--- src/rtl/hazard_control_unit.sv ---
// hazard_control_unit: pipeline hazard controller for the 5-stage MIPS core.
// Handles load-use interlock with configurable latency, a MUL/DIV HI/LO busy
// interlock, taken-branch flush (overrides stalls) and $zero/unused-operand
// filtering.
// Optional build macro: HAZARD_PERF_CNT_EN adds stall/flush event counters.
module hazard_control_unit #(
  parameter int REG_ADDR_W = 5,
  parameter int LOAD_LAT   = 1,
  parameter int MULDIV_LAT = 4
) (
  input  logic                  clk,
  input  logic                  rst_n,
  input  logic                  MemRead_ID_EX,
  input  logic [REG_ADDR_W-1:0] write_reg_ID_EX,
  input  logic [REG_ADDR_W-1:0] rs_IF_ID,
  input  logic [REG_ADDR_W-1:0] rt_IF_ID,
  input  logic                  rs_used_IF_ID,
  input  logic                  rt_used_IF_ID,
  input  logic                  md_start_ID_EX,
  input  logic                  hilo_read_IF_ID,
  input  logic                  branch_taken_EX,
  output logic                  ControlUnitRst,
  output logic                  pc_WE,
  output logic                  WE_if_id,
  output logic                  flush_if_id,
  output logic                  stall_active
`ifdef HAZARD_PERF_CNT_EN
  ,
  output logic [31:0]           ld_stall_cnt,
  output logic [31:0]           md_stall_cnt,
  output logic [31:0]           flush_cnt
`endif
);

  localparam int LD_W = $clog2(LOAD_LAT + 1);
  localparam int MD_W = $clog2(MULDIV_LAT + 1);
  localparam logic [LD_W-1:0] LD_INIT = LD_W'(LOAD_LAT - 1);
  localparam logic [LD_W-1:0] LD_ONE  = LD_W'(1);
  localparam logic [MD_W-1:0] MD_INIT = MD_W'(MULDIV_LAT);
  localparam logic [MD_W-1:0] MD_ONE  = MD_W'(1);

  typedef enum logic {
    IDLE,
    LD_STALL
  } state_t;

  state_t            state, state_nx;
  logic [LD_W-1:0]   ld_cnt, ld_cnt_nx;
  logic [MD_W-1:0]   md_cnt, md_cnt_nx;

  logic lu;
  logic ld_stall;
  logic md_hazard;
  logic stall;
  logic flush;

  // Hazard detection terms; register $zero and unused operands never hazard.
  always_comb begin
    lu = MemRead_ID_EX && (write_reg_ID_EX != '0) &&
         ((rs_used_IF_ID && (rs_IF_ID == write_reg_ID_EX)) ||
          (rt_used_IF_ID && (rt_IF_ID == write_reg_ID_EX)));
    ld_stall  = (state == LD_STALL) || ((state == IDLE) && lu);
    md_hazard = (md_cnt != '0) && hilo_read_IF_ID;
    stall     = ld_stall || md_hazard;
    flush     = branch_taken_EX;
  end

  // Load FSM next state; a flush squashes the dependent instruction.
  always_comb begin
    state_nx  = state;
    ld_cnt_nx = ld_cnt;
    if (flush) begin
      state_nx  = IDLE;
      ld_cnt_nx = '0;
    end else begin
      case (state)
        IDLE: begin
          if (lu && (LOAD_LAT > 1)) begin
            state_nx  = LD_STALL;
            ld_cnt_nx = LD_INIT;
          end
        end
        LD_STALL: begin
          if (ld_cnt <= LD_ONE) begin
            state_nx  = IDLE;
            ld_cnt_nx = '0;
          end else begin
            ld_cnt_nx = ld_cnt - LD_ONE;
          end
        end
        default: begin
          state_nx  = IDLE;
          ld_cnt_nx = '0;
        end
      endcase
    end
  end

  // HI/LO busy counter: a new MUL/DIV reloads, otherwise count down to 0.
  always_comb begin
    md_cnt_nx = md_cnt;
    if (md_start_ID_EX) begin
      md_cnt_nx = MD_INIT;
    end else if (md_cnt != '0) begin
      md_cnt_nx = md_cnt - MD_ONE;
    end
  end

  // Pipeline control outputs; flush wins over any stall.
  always_comb begin
    ControlUnitRst = 1'b0;
    pc_WE          = 1'b1;
    WE_if_id       = 1'b1;
    flush_if_id    = 1'b0;
    stall_active   = 1'b0;
    if (flush) begin
      flush_if_id    = 1'b1;
      ControlUnitRst = 1'b1;
    end else if (stall) begin
      ControlUnitRst = 1'b1;
      pc_WE          = 1'b0;
      WE_if_id       = 1'b0;
      stall_active   = 1'b1;
    end
  end

  // State and counter registers.
  always_ff @(posedge clk or negedge rst_n) begin
    if (!rst_n) begin
      state  <= IDLE;
      ld_cnt <= '0;
      md_cnt <= '0;
    end else begin
      state  <= state_nx;
      ld_cnt <= ld_cnt_nx;
      md_cnt <= md_cnt_nx;
    end
  end

`ifdef HAZARD_PERF_CNT_EN
  // Event counters; a cycle is attributed to exactly one cause (flush, then load, then md).
  always_ff @(posedge clk or negedge rst_n) begin
    if (!rst_n) begin
      ld_stall_cnt <= '0;
      md_stall_cnt <= '0;
      flush_cnt    <= '0;
    end else begin
      if (flush) begin
        flush_cnt <= flush_cnt + 32'd1;
      end else if (ld_stall) begin
        ld_stall_cnt <= ld_stall_cnt + 32'd1;
      end else if (md_hazard) begin
        md_stall_cnt <= md_stall_cnt + 32'd1;
      end
    end
  end
`endif

endmodule

--- config.mk ---
export PLATFORM = ihp-sg13g2
export DESIGN_NAME = hazard_control_unit
export DESIGN_NICKNAME = d
export VERILOG_FILES = /design/src/rtl/hazard_control_unit.sv
export SDC_FILE = /design/constraint.sdc
export NUM_CORES = 1
export LEC_CHECK = 0
export ABC_CLOCK_PERIOD_IN_PS = 800
export BUFFER_PORTS_ARGS = -buffer_cell sg13g2_buf_2
export CAP_MARGIN = 20
export CORE_AREA = 18 18 81 84
export CTS_CLUSTER_SIZE = 6
export DETAILED_ROUTE_END_ITERATION = 8
export DIE_AREA = 0 0 99 102
export GPL_TIMING_DRIVEN = 0
export PLACE_DENSITY = 0.32
export REMOVE_ABC_BUFFERS = 1
export SKIP_LAST_GASP = 1
export SLEW_MARGIN = 5
export SYNTH_ARGS = -nofsm -noshare
export SYNTH_HDL_FRONTEND = slang
export SYNTH_SLANG_ARGS = --single-unit
--- constraint.sdc ---
create_clock -name clk -period 0.8 [get_ports clk]
set_input_delay 0.12 -clock clk [delete_from_list [all_inputs] [get_ports clk]]
set_output_delay 0.12 -clock clk [all_outputs]
set_load 0.01 [all_outputs]
==> impl_metrics.py, run 1 <==
metrics = {
    "cells_and_area": {
        "top_regs": "md_cnt x3",
        "final_nets": 89,
        "antenna_cells": 0,
        "drive_gt1_share_pct": 52.3,
        "fin_util_pct": 21.5,
        "largest_register": "md_cnt",
        "area_growth_pct": 64.4,
        "largest_register_ff_count": 3,
        "stdcell_count": 65,
    },
    "drt": {
        "drt_iter0_markers": 5,
        "wl_mm": 1.59,
        "viasPerCell": 4.97,
        "drc": 0,
        "dr.pass1.iters": 3,
        "wl_per_cell_um": 24.4,
        "vias": 323,
        "antenna_left": 0,
    },
    "sta": {
        "rsz0062_at_grt": "yes",
        "relSlewSlack_pct": 94.2,
        "hold_viol": 0,
        "finalMaxSlewViolations": 0,
        "timing.fmax_mhz": 975,
        "finClkSkew_ns": 0.00365,
        "min_period_over_period_pct": 128,
        "period_needed_ns": 1.03,
        "fin_ws_ns": -0.226,
        "tightest_slew_ns": 0.145,
        "drv_fanout": 0,
        "finalSetupViolations": 4,
    },
    "clocking": {
        "clock-root-buffer": "buf_2",
        "clock-sinks": 3,
        "clkLatencyLatePin_ns": 0.14,
        "cts-hold-fix-buffers": 0,
        "clk_pin_slew_ns": 0.03,
        "cts_buffers": 3,
        "htreeDepth": 1,
        "cts_tree": "done",
        "cts_setup_buffers": 0,
        "cts_max_path_buffers": 2,
    },
    "synth": {
        "syn_inst": 36,
        "syn_area_um2": 524,
        "ys_warn_count": 1,
        "syn_area_per_cell_um2": 14.6,
        "synth_cell_types": 17,
        "synth-seq-area-share_pct": 28.0,
        "synth_seq_cells": 3,
    },
    "power": {
        "ir_drop_uv": 1040,
        "p_leak_nw": 200,
        "p_per_area_nw_per_um2": 600,
    },
    "die": {
        "core_area_um2": 4010,
        "die_h_um": 102,
        "dieArea_um2": 10100,
        "nWellTaps": 0,
        "die_x_um": 99,
        "start_util_pct": 13.1,
        "rows": 17,
        "num_io_pins": 28,
    },
    "flow_run": {
        "maxCapViolations": 0,
    },
    "placement": {
        "hpwl_mm": 1.35,
        "port_buffers": 27,
        "dp_cells": 61,
        "gp_congestion": 0.538,
    },
    "grt": {
        "grt_usage_pct": 2.23,
        "antenna_found_initial": 0,
        "grt_max_degree": 6,
        "grt-ovfl-total": 0,
        "grt_pass1_wl_mm": 2.41,
        "grt_pass1_vias": 405,
    },
    "worst_setup_path": {
        "endpoint_kind": "output pin",
        "crit_path_start_kind": "input port",
        "worst-setup-path-type": "input port to output pin",
        "required_ns": 0.68,
        "crit_arrival_ns": 0.91,
        "critical_path_peak_fanout": 3,
    },
    "min_path": {
        "hold_class": "input port to register",
    },
    "run_status": {
        "status": "complete, but fails checks",
        "failed_checks": "negative setup slack",
    },
}
[cells in the final DEF (no fill, tap or decap)]
| cell | instances |
|---|---|
| nor2b_1 | 1 |
| xor2_1 | 8 |
| nor2_1 | 2 |
| nand2b_1 | 2 |
| and2_1 | 3 |
| o21ai_1 | 4 |
| buf_2 | 25 |
| inv_1 | 2 |
| a21oi_1 | 1 |
| dfrbpq_1 | 2 |
| nor3_1 | 1 |
| or4_1 | 1 |
| dfrbpq_2 | 1 |
| buf_8 | 5 |
| or2_2 | 1 |
| a22oi_1 | 1 |
| nor4_2 | 2 |
| xnor2_1 | 2 |
| or2_1 | 1 |
[what timing repair did]
action	in CTS	in global routing
gates resized for setup	5	1
pin swaps	7	4
endpoints found under the setup margin	4	4
[power by group]
| group | switching [mW] | internal, mW |
|---|---|---|
| Sequential | 0.0120 | 0.225 |
| Combinational | 0.0591 | 0.0941 |
| Clock | 0.0498 | 0.0768 |
| Total | 0.121 | 0.396 |
[metrics by stage]
step	hold slack (ns)	cell area (µm²)	worst slack [ns]	TNS, ns	total power [mW]
floorplan	0.176	510	-0.0382	-0.105	0.301
global placement	0.264	755	-0.252	-0.935	0.374
detailed placement	0.261	755	-0.262	-1.00	0.374
CTS	0.120	847	-0.241	-0.917	0.518
global route	0.128	862	-0.302	-1.18	0.551
finish	0.122	862	-0.226	-0.832	0.517
[worst paths after layout]
kind	start	endpoint	slack, ns	cells after the start
max	rs_IF_ID[1]	stall_active	-0.23	7
max in group asynchronous	rst_n	md_cnt[1]	0.61	1
min in group asynchronous	rst_n	md_cnt[2]	0.17	1
min	md_start_ID_EX	md_cnt[1]	0.12	2
max reg2reg	md_cnt[0]	md_cnt[1]	0.22	3
min reg2reg	md_cnt[2]	md_cnt[2]	0.31	2
[per-layer routing]
layer	track usage, %	wire length (µm)	up-vias
Metal5	0	0	-
Metal4	0	0	0
Metal3	4.79	840	0
Metal2	4.00	747	142
Metal1	-	-	181
[area by class of cell]
cell class                      instances  area [µm²]
Clock inverter                          1        5.44
Sequential cell                         3         149
Multi-Input combinational cell         30         357
Clock buffer                            3        27.2
Fill cell                             297        3150
Timing Repair Buffer                   27         318
Inverter                                1        5.44
[cell families after synthesis]
family          Yosys count  share of synthesized area, %
compound gates            6                          10.7
xor+xnor                 10                          27.7
buf+inv                   3                          3.81
flops                     3                          28.0
simple gates             14                          29.8
[critical path: stages]
cell and delay [ns]:
buf_8 0.06, xor2_1 0.10, nor4_2 0.16, a22oi_1 0.08, o21ai_1 0.15, nor2b_1 0.14, buf_2 0.09
[cells in the mapped netlist, drive strengths merged]
library cell | count | area (µm²)
buf | 2 | 14.5
nor3 | 1 | 9.07
nor2b | 1 | 9.07
xor2 | 8 | 116
or4 | 1 | 14.5
a22oi | 1 | 10.8
o21ai | 4 | 36.3
xnor2 | 2 | 29.0
nor2 | 2 | 14.5
a21oi | 1 | 9.07
or2 | 2 | 20.0
nor4 | 2 | 43.5
and2 | 3 | 27.2
inv | 1 | 5.44
dfrbpq | 3 | 147
nand2b | 2 | 18.1
Note: power is estimated with default switching activity, not from simulation.
==> inputs of run 2 (changes only) <==
Settings changed: CTS_BUF_LIST from default to sg13g2_buf_8.
==> impl_metrics.py, run 2 (synthesized netlist as in run 1, its figures left out) <==
metrics = {
    "cells_and_area": {
        "multi_input_area_um2": 357,
        "final_nets": 89,
        "area_growth_pct": 72.3,
        "fillCellCount": 294,
        "top_regs": "md_cnt x3",
        "antenna_cells": 0,
        "final_cell_mix": "22 x buf_2, 8 x xor2_1, 8 x buf_8",
        "final_common_cell": "buf_2",
        "finalInstanceArea_um2": 904,
        "largest_register_ff_count": 3,
        "stdcell_count": 65,
        "ff_latch_area_um2": 147,
        "drive_gt1_share_pct": 50.8,
        "largest_register": "md_cnt",
    },
    "clocking": {
        "htreeDepth": 1,
        "clkLatencyLatePin_ns": 0.12,
        "clk_pin_slew_ns": 0.02,
        "clock-root-buffer": "buf_8",
        "cts_setup_buffers": 0,
        "cts_buffers": 3,
        "clock-sinks": 3,
        "cts-hold-fix-buffers": 0,
        "cts_max_path_buffers": 2,
        "cts_tree": "done",
    },
    "sta": {
        "tightest_slew_ns": 0.145,
        "timing.fmax_mhz": 975,
        "finalMaxSlewViolations": 0,
        "period_needed_ns": 1.03,
        "fin_ws_ns": -0.226,
        "finalSetupViolations": 4,
        "min_period_over_period_pct": 128,
        "drv_fanout": 0,
        "hold_viol": 0,
        "relSlewSlack_pct": 94.2,
        "rsz0062_at_grt": "yes",
        "finClkSkew_ns": 0.00126,
    },
    "drt": {
        "antenna_left": 0,
        "wl_metal2_um": 765,
        "viasPerCell": 4.89,
        "wl_per_cell_um": 24.3,
        "drc": 0,
        "wl_mm": 1.58,
        "vias": 318,
        "dr_wl_metal4_um": 0,
        "dr.pass1.iters": 3,
        "wl_metal3_um": 816,
        "drt_iter0_markers": 8,
    },
    "power": {
        "ir_drop_uv": 1530,
        "netSwitchingPower_uw": 138,
        "p_leak_nw": 200,
        "p_int_uw": 596,
        "pwr-share-seq_pct": 32.1,
        "comb_power_share_pct": 20.9,
        "p_per_area_nw_per_um2": 813,
        "clkPwrFrac_pct": 47.0,
        "swShare_pct": 18.8,
    },
    "die": {
        "core_area_um2": 4010,
        "die_x_um": 99,
        "dieArea_um2": 10100,
        "nWellTaps": 0,
        "die_h_um": 102,
        "rows": 17,
        "start_util_pct": 13.1,
        "num_io_pins": 28,
    },
    "placement": {
        "port_buffers": 27,
        "gp_congestion": 0.538,
        "hpwl_mm": 1.35,
        "dp_cells": 61,
        "placed_area_um2": 755,
    },
    "worst_setup_path": {
        "crit_arrival_ns": 0.91,
        "rr_startpoint": "md_cnt[0]",
        "critical_path_peak_fanout": 3,
        "r2r_cells": 3,
        "r2r-end": "md_cnt[1]",
        "crit_path_start_kind": "input port",
        "worst-setup-path-type": "input port to output pin",
        "reg2reg_slack_ns": 0.22,
        "required_ns": 0.68,
        "endpoint_kind": "output pin",
    },
    "grt": {
        "grt_pass1_wl_mm": 2.41,
        "grt_usage_pct": 2.23,
        "grt_max_degree": 6,
        "grt-ovfl-total": 0,
        "grt_pass1_vias": 397,
        "antenna_found_initial": 0,
    },
    "min_path": {
        "hold_depth": 2,
        "hp-start": "md_start_ID_EX",
        "hold_class": "input port to register",
        "hold_path_end": "md_cnt[1]",
    },
    "run_status": {
        "failed_checks": "negative setup slack",
        "status": "complete, but fails checks",
    },
    "flow_run": {
        "maxCapViolations": 0,
    },
}
[run 2: stage by stage]
step / hold slack (ns) / total power, mW / TNS (ns) / setup WS (ns) / util [%]
after floorplan: 0.176 / 0.301 / -0.105 / -0.0382 / -
after global placement: 0.264 / 0.374 / -0.935 / -0.252 / 18.8
after detailed placement: 0.261 / 0.374 / -1.00 / -0.262 / 18.8
after CTS: 0.140 / 0.738 / -0.917 / -0.241 / 22.2
after global routing: 0.157 / 0.770 / -1.18 / -0.302 / 22.5
final: 0.141 / 0.735 / -0.832 / -0.226 / 22.5
[run 2: final cells by class]
| class | count | share of cell area (%) |
|---|---|---|
| inverter | 1 | 0.602 |
| timing repair buffer | 27 | 35.1 |
| clock inverter | 1 | 0.602 |
| clock buffer | 3 | 7.83 |
| sequential | 3 | 16.3 |
| multi-input combinational | 30 | 39.6 |
[run 2: worst max-delay path by stage]
stage | end | start | slack (ns) | cells past startpoint
floorplan | stall_active | write_reg_ID_EX[2] | -0.04 | 5
global placement | stall_active | write_reg_ID_EX[3] | -0.25 | 7
detailed placement | stall_active | write_reg_ID_EX[1] | -0.26 | 7
CTS | stall_active | rs_IF_ID[1] | -0.24 | 7
global route | WE_if_id | rs_IF_ID[1] | -0.30 | 7
finish | stall_active | rs_IF_ID[1] | -0.23 | 7
[run 2: critical path: stages]
cell,delay [ns]
buf_8,0.06
xor2_1,0.10
nor4_2,0.16
a22oi_1,0.08
o21ai_1,0.15
nor2b_1,0.14
buf_2,0.09
[run 2: power by group through the flow]
stage,logic [mW],clock network [mW],registers [mW]
3_5_place_dp,0.138,0,0.237
4_1_cts,0.151,0.351,0.236
3_3_place_gp,0.137,0,0.238
2_1_floorplan,0.0679,0,0.233
6_report,0.154,0.345,0.236
5_1_grt,0.169,0.363,0.238
[run 2: layer usage]
layer / GRT usage [%] / part of all wire (%) / vias to the layer above
Metal1: - / - / 183
Metal2: 4.09 / 48 / 135
Metal3: 4.72 / 52 / 0
Metal4: 0 / 0 / 0
Metal5: 0 / 0 / -
[run 2: what timing repair did]
item | 4_1_cts | 5_1_grt
endpoints found under the hold margin | 0 | 0
gates resized for setup | 4 | 1
pin swaps | 7 | 4
setup endpoints to repair | 4 | 4
==> inputs of run 3 (changes only) <==
Settings changed: CTS_BUF_LIST sg13g2_buf_8 to sg13g2_buf_16.
==> impl_metrics.py, run 3 (synthesized netlist as in run 1, its figures left out) <==
metrics = {
    "cells_and_area": {
        "largest_register_ff_count": 3,
        "final_cell_mix": "22 x buf_2, 8 x xor2_1, 5 x buf_8",
        "finalInstanceArea_um2": 969,
        "largest_register": "md_cnt",
        "final_common_cell": "buf_2",
        "fin_util_pct": 24.2,
        "final_nets": 89,
        "top_regs": "md_cnt x3",
        "multi_input_area_um2": 357,
        "ff_latch_area_um2": 147,
        "area_growth_pct": 84.8,
        "stdcell_count": 65,
        "fillCellCount": 289,
        "drive_gt1_share_pct": 50.8,
        "antenna_cells": 0,
    },
    "placement": {
        "port_buffers": 27,
        "hpwl_mm": 1.35,
        "gp_congestion": 0.538,
        "dp_worst_setup_slack_ns": -0.262,
        "dp_cells": 61,
        "placed_area_um2": 755,
    },
    "die": {
        "rows": 17,
        "nWellTaps": 0,
        "start_util_pct": 13.1,
        "core_area_um2": 4010,
        "die_h_um": 102,
        "dieArea_um2": 10100,
        "die_x_um": 99,
        "num_io_pins": 28,
    },
    "drt": {
        "vias": 318,
        "top_layer": "Metal3",
        "dr.pass1.iters": 3,
        "viasPerCell": 4.89,
        "wl_per_cell_um": 24.2,
        "dr_wl_metal4_um": 0,
        "drt_iter0_markers": 12,
        "antenna_left": 0,
        "wl_mm": 1.57,
        "wl_metal3_um": 817,
        "wl_metal2_um": 755,
        "drc": 0,
    },
    "worst_setup_path": {
        "crit_arrival_ns": 0.91,
        "r2r_cells": 3,
        "endpoint_kind": "output pin",
        "crit_path_max_incr_delay_ns": 0.16,
        "critical_path_peak_fanout": 3,
        "worst-setup-path-type": "input port to output pin",
        "path_cells": "buf_8, xor2_1, nor4_2, a22oi_1, o21ai_1, nor2b_1, buf_2",
        "required_ns": 0.68,
        "slowest_stage": "nor4_2",
        "crit_path_start_kind": "input port",
    },
    "sta": {
        "tns_ns": -0.832,
        "relSlewSlack_pct": 94.2,
        "tightest_slew_ns": 0.145,
        "hold_viol": 0,
        "timing.fmax_mhz": 975,
        "drv_fanout": 0,
        "finClkSkew_ns": 0.000392,
        "fin_ws_ns": -0.226,
        "whs_ns": 0.139,
        "period_needed_ns": 1.03,
        "min_period_over_period_pct": 128,
        "finalSetupViolations": 4,
        "rsz0062_at_grt": "yes",
        "finalMaxSlewViolations": 0,
    },
    "clocking": {
        "cts_setup_buffers": 0,
        "clock-root-buffer": "buf_16",
        "clock-sinks": 3,
        "cts_tree": "done",
        "cts_max_path_buffers": 2,
        "clkLatencyLatePin_ns": 0.11,
        "clk_pin_slew_ns": 0.02,
        "htreeDepth": 1,
        "cts_buffers": 3,
    },
    "power": {
        "finalPower_mw": 1.03,
        "ir_drop_uv": 4330,
        "p_per_area_nw_per_um2": 1070,
        "p_leak_nw": 197,
    },
    "grt": {
        "grt_pass1_vias": 401,
        "grt_usage_pct": 2.23,
        "grt_max_degree": 6,
        "grt-ovfl-total": 0,
        "grt_pass1_wl_mm": 2.43,
        "antenna_found_initial": 0,
    },
    "flow_run": {
        "maxCapViolations": 0,
    },
    "min_path": {
        "hold_class": "input port to register",
        "hold_depth": 2,
    },
    "run_status": {
        "status": "complete, but fails checks",
        "failed_checks": "negative setup slack",
    },
}
run 3: cell count changes in the layout (fill, tap and decap cells not counted):
cell    before  now
buf_16       0    3
buf_8        8    5
run 3: path summary, 6_finish.rpt:
path / slack, ns / to / from
setup / recovery: -0.23 / stall_active / rs_IF_ID[1]
hold / removal: 0.14 / md_cnt[1] / md_start_ID_EX
setup reg to reg: 0.23 / md_cnt[1] / md_cnt[0]
hold reg to reg: 0.31 / md_cnt[2] / md_cnt[2]
max in group asynchronous: 0.59 / md_cnt[1] / rst_n
min in group asynchronous: 0.19 / md_cnt[2] / rst_n
run 3: metal layers:
layer   GRT usage, %  vias to the layer above
Metal5             0                        -
Metal1             -                      181
Metal2          4.33                      137
Metal3          4.53                        0
Metal4             0                        0
run 3: what timing repair did:
item | CTS | global route
gates resized for setup | 4 | 1
hold buffers | 0 | 0
setup endpoints to repair | 4 | 4
pin swaps | 7 | 4
run 3: layout make-up:
cell class / instances / share of cell area, %
Sequential cell: 3 / 15.2
Inverter: 1 / 0.562
Timing Repair Buffer: 27 / 32.8
Multi-Input combinational cell: 30 / 36.9
Clock inverter: 1 / 0.562
Clock buffer: 3 / 14.0
run 3: power by group:
part	switching [mW]	internal (mW)
registers	0.0118	0.224
clock network	0.0986	0.547
logic	0.0588	0.0941
total	0.169	0.865
run 3: worst max-delay path: cells and delay by family:
kind	cells	cell delay, ns
buffers and inverters	2	0.15
xor gates and xnor gates	1	0.10
and+or+nand+nor	2	0.30
AOI/OAI and AO/OA	2	0.23
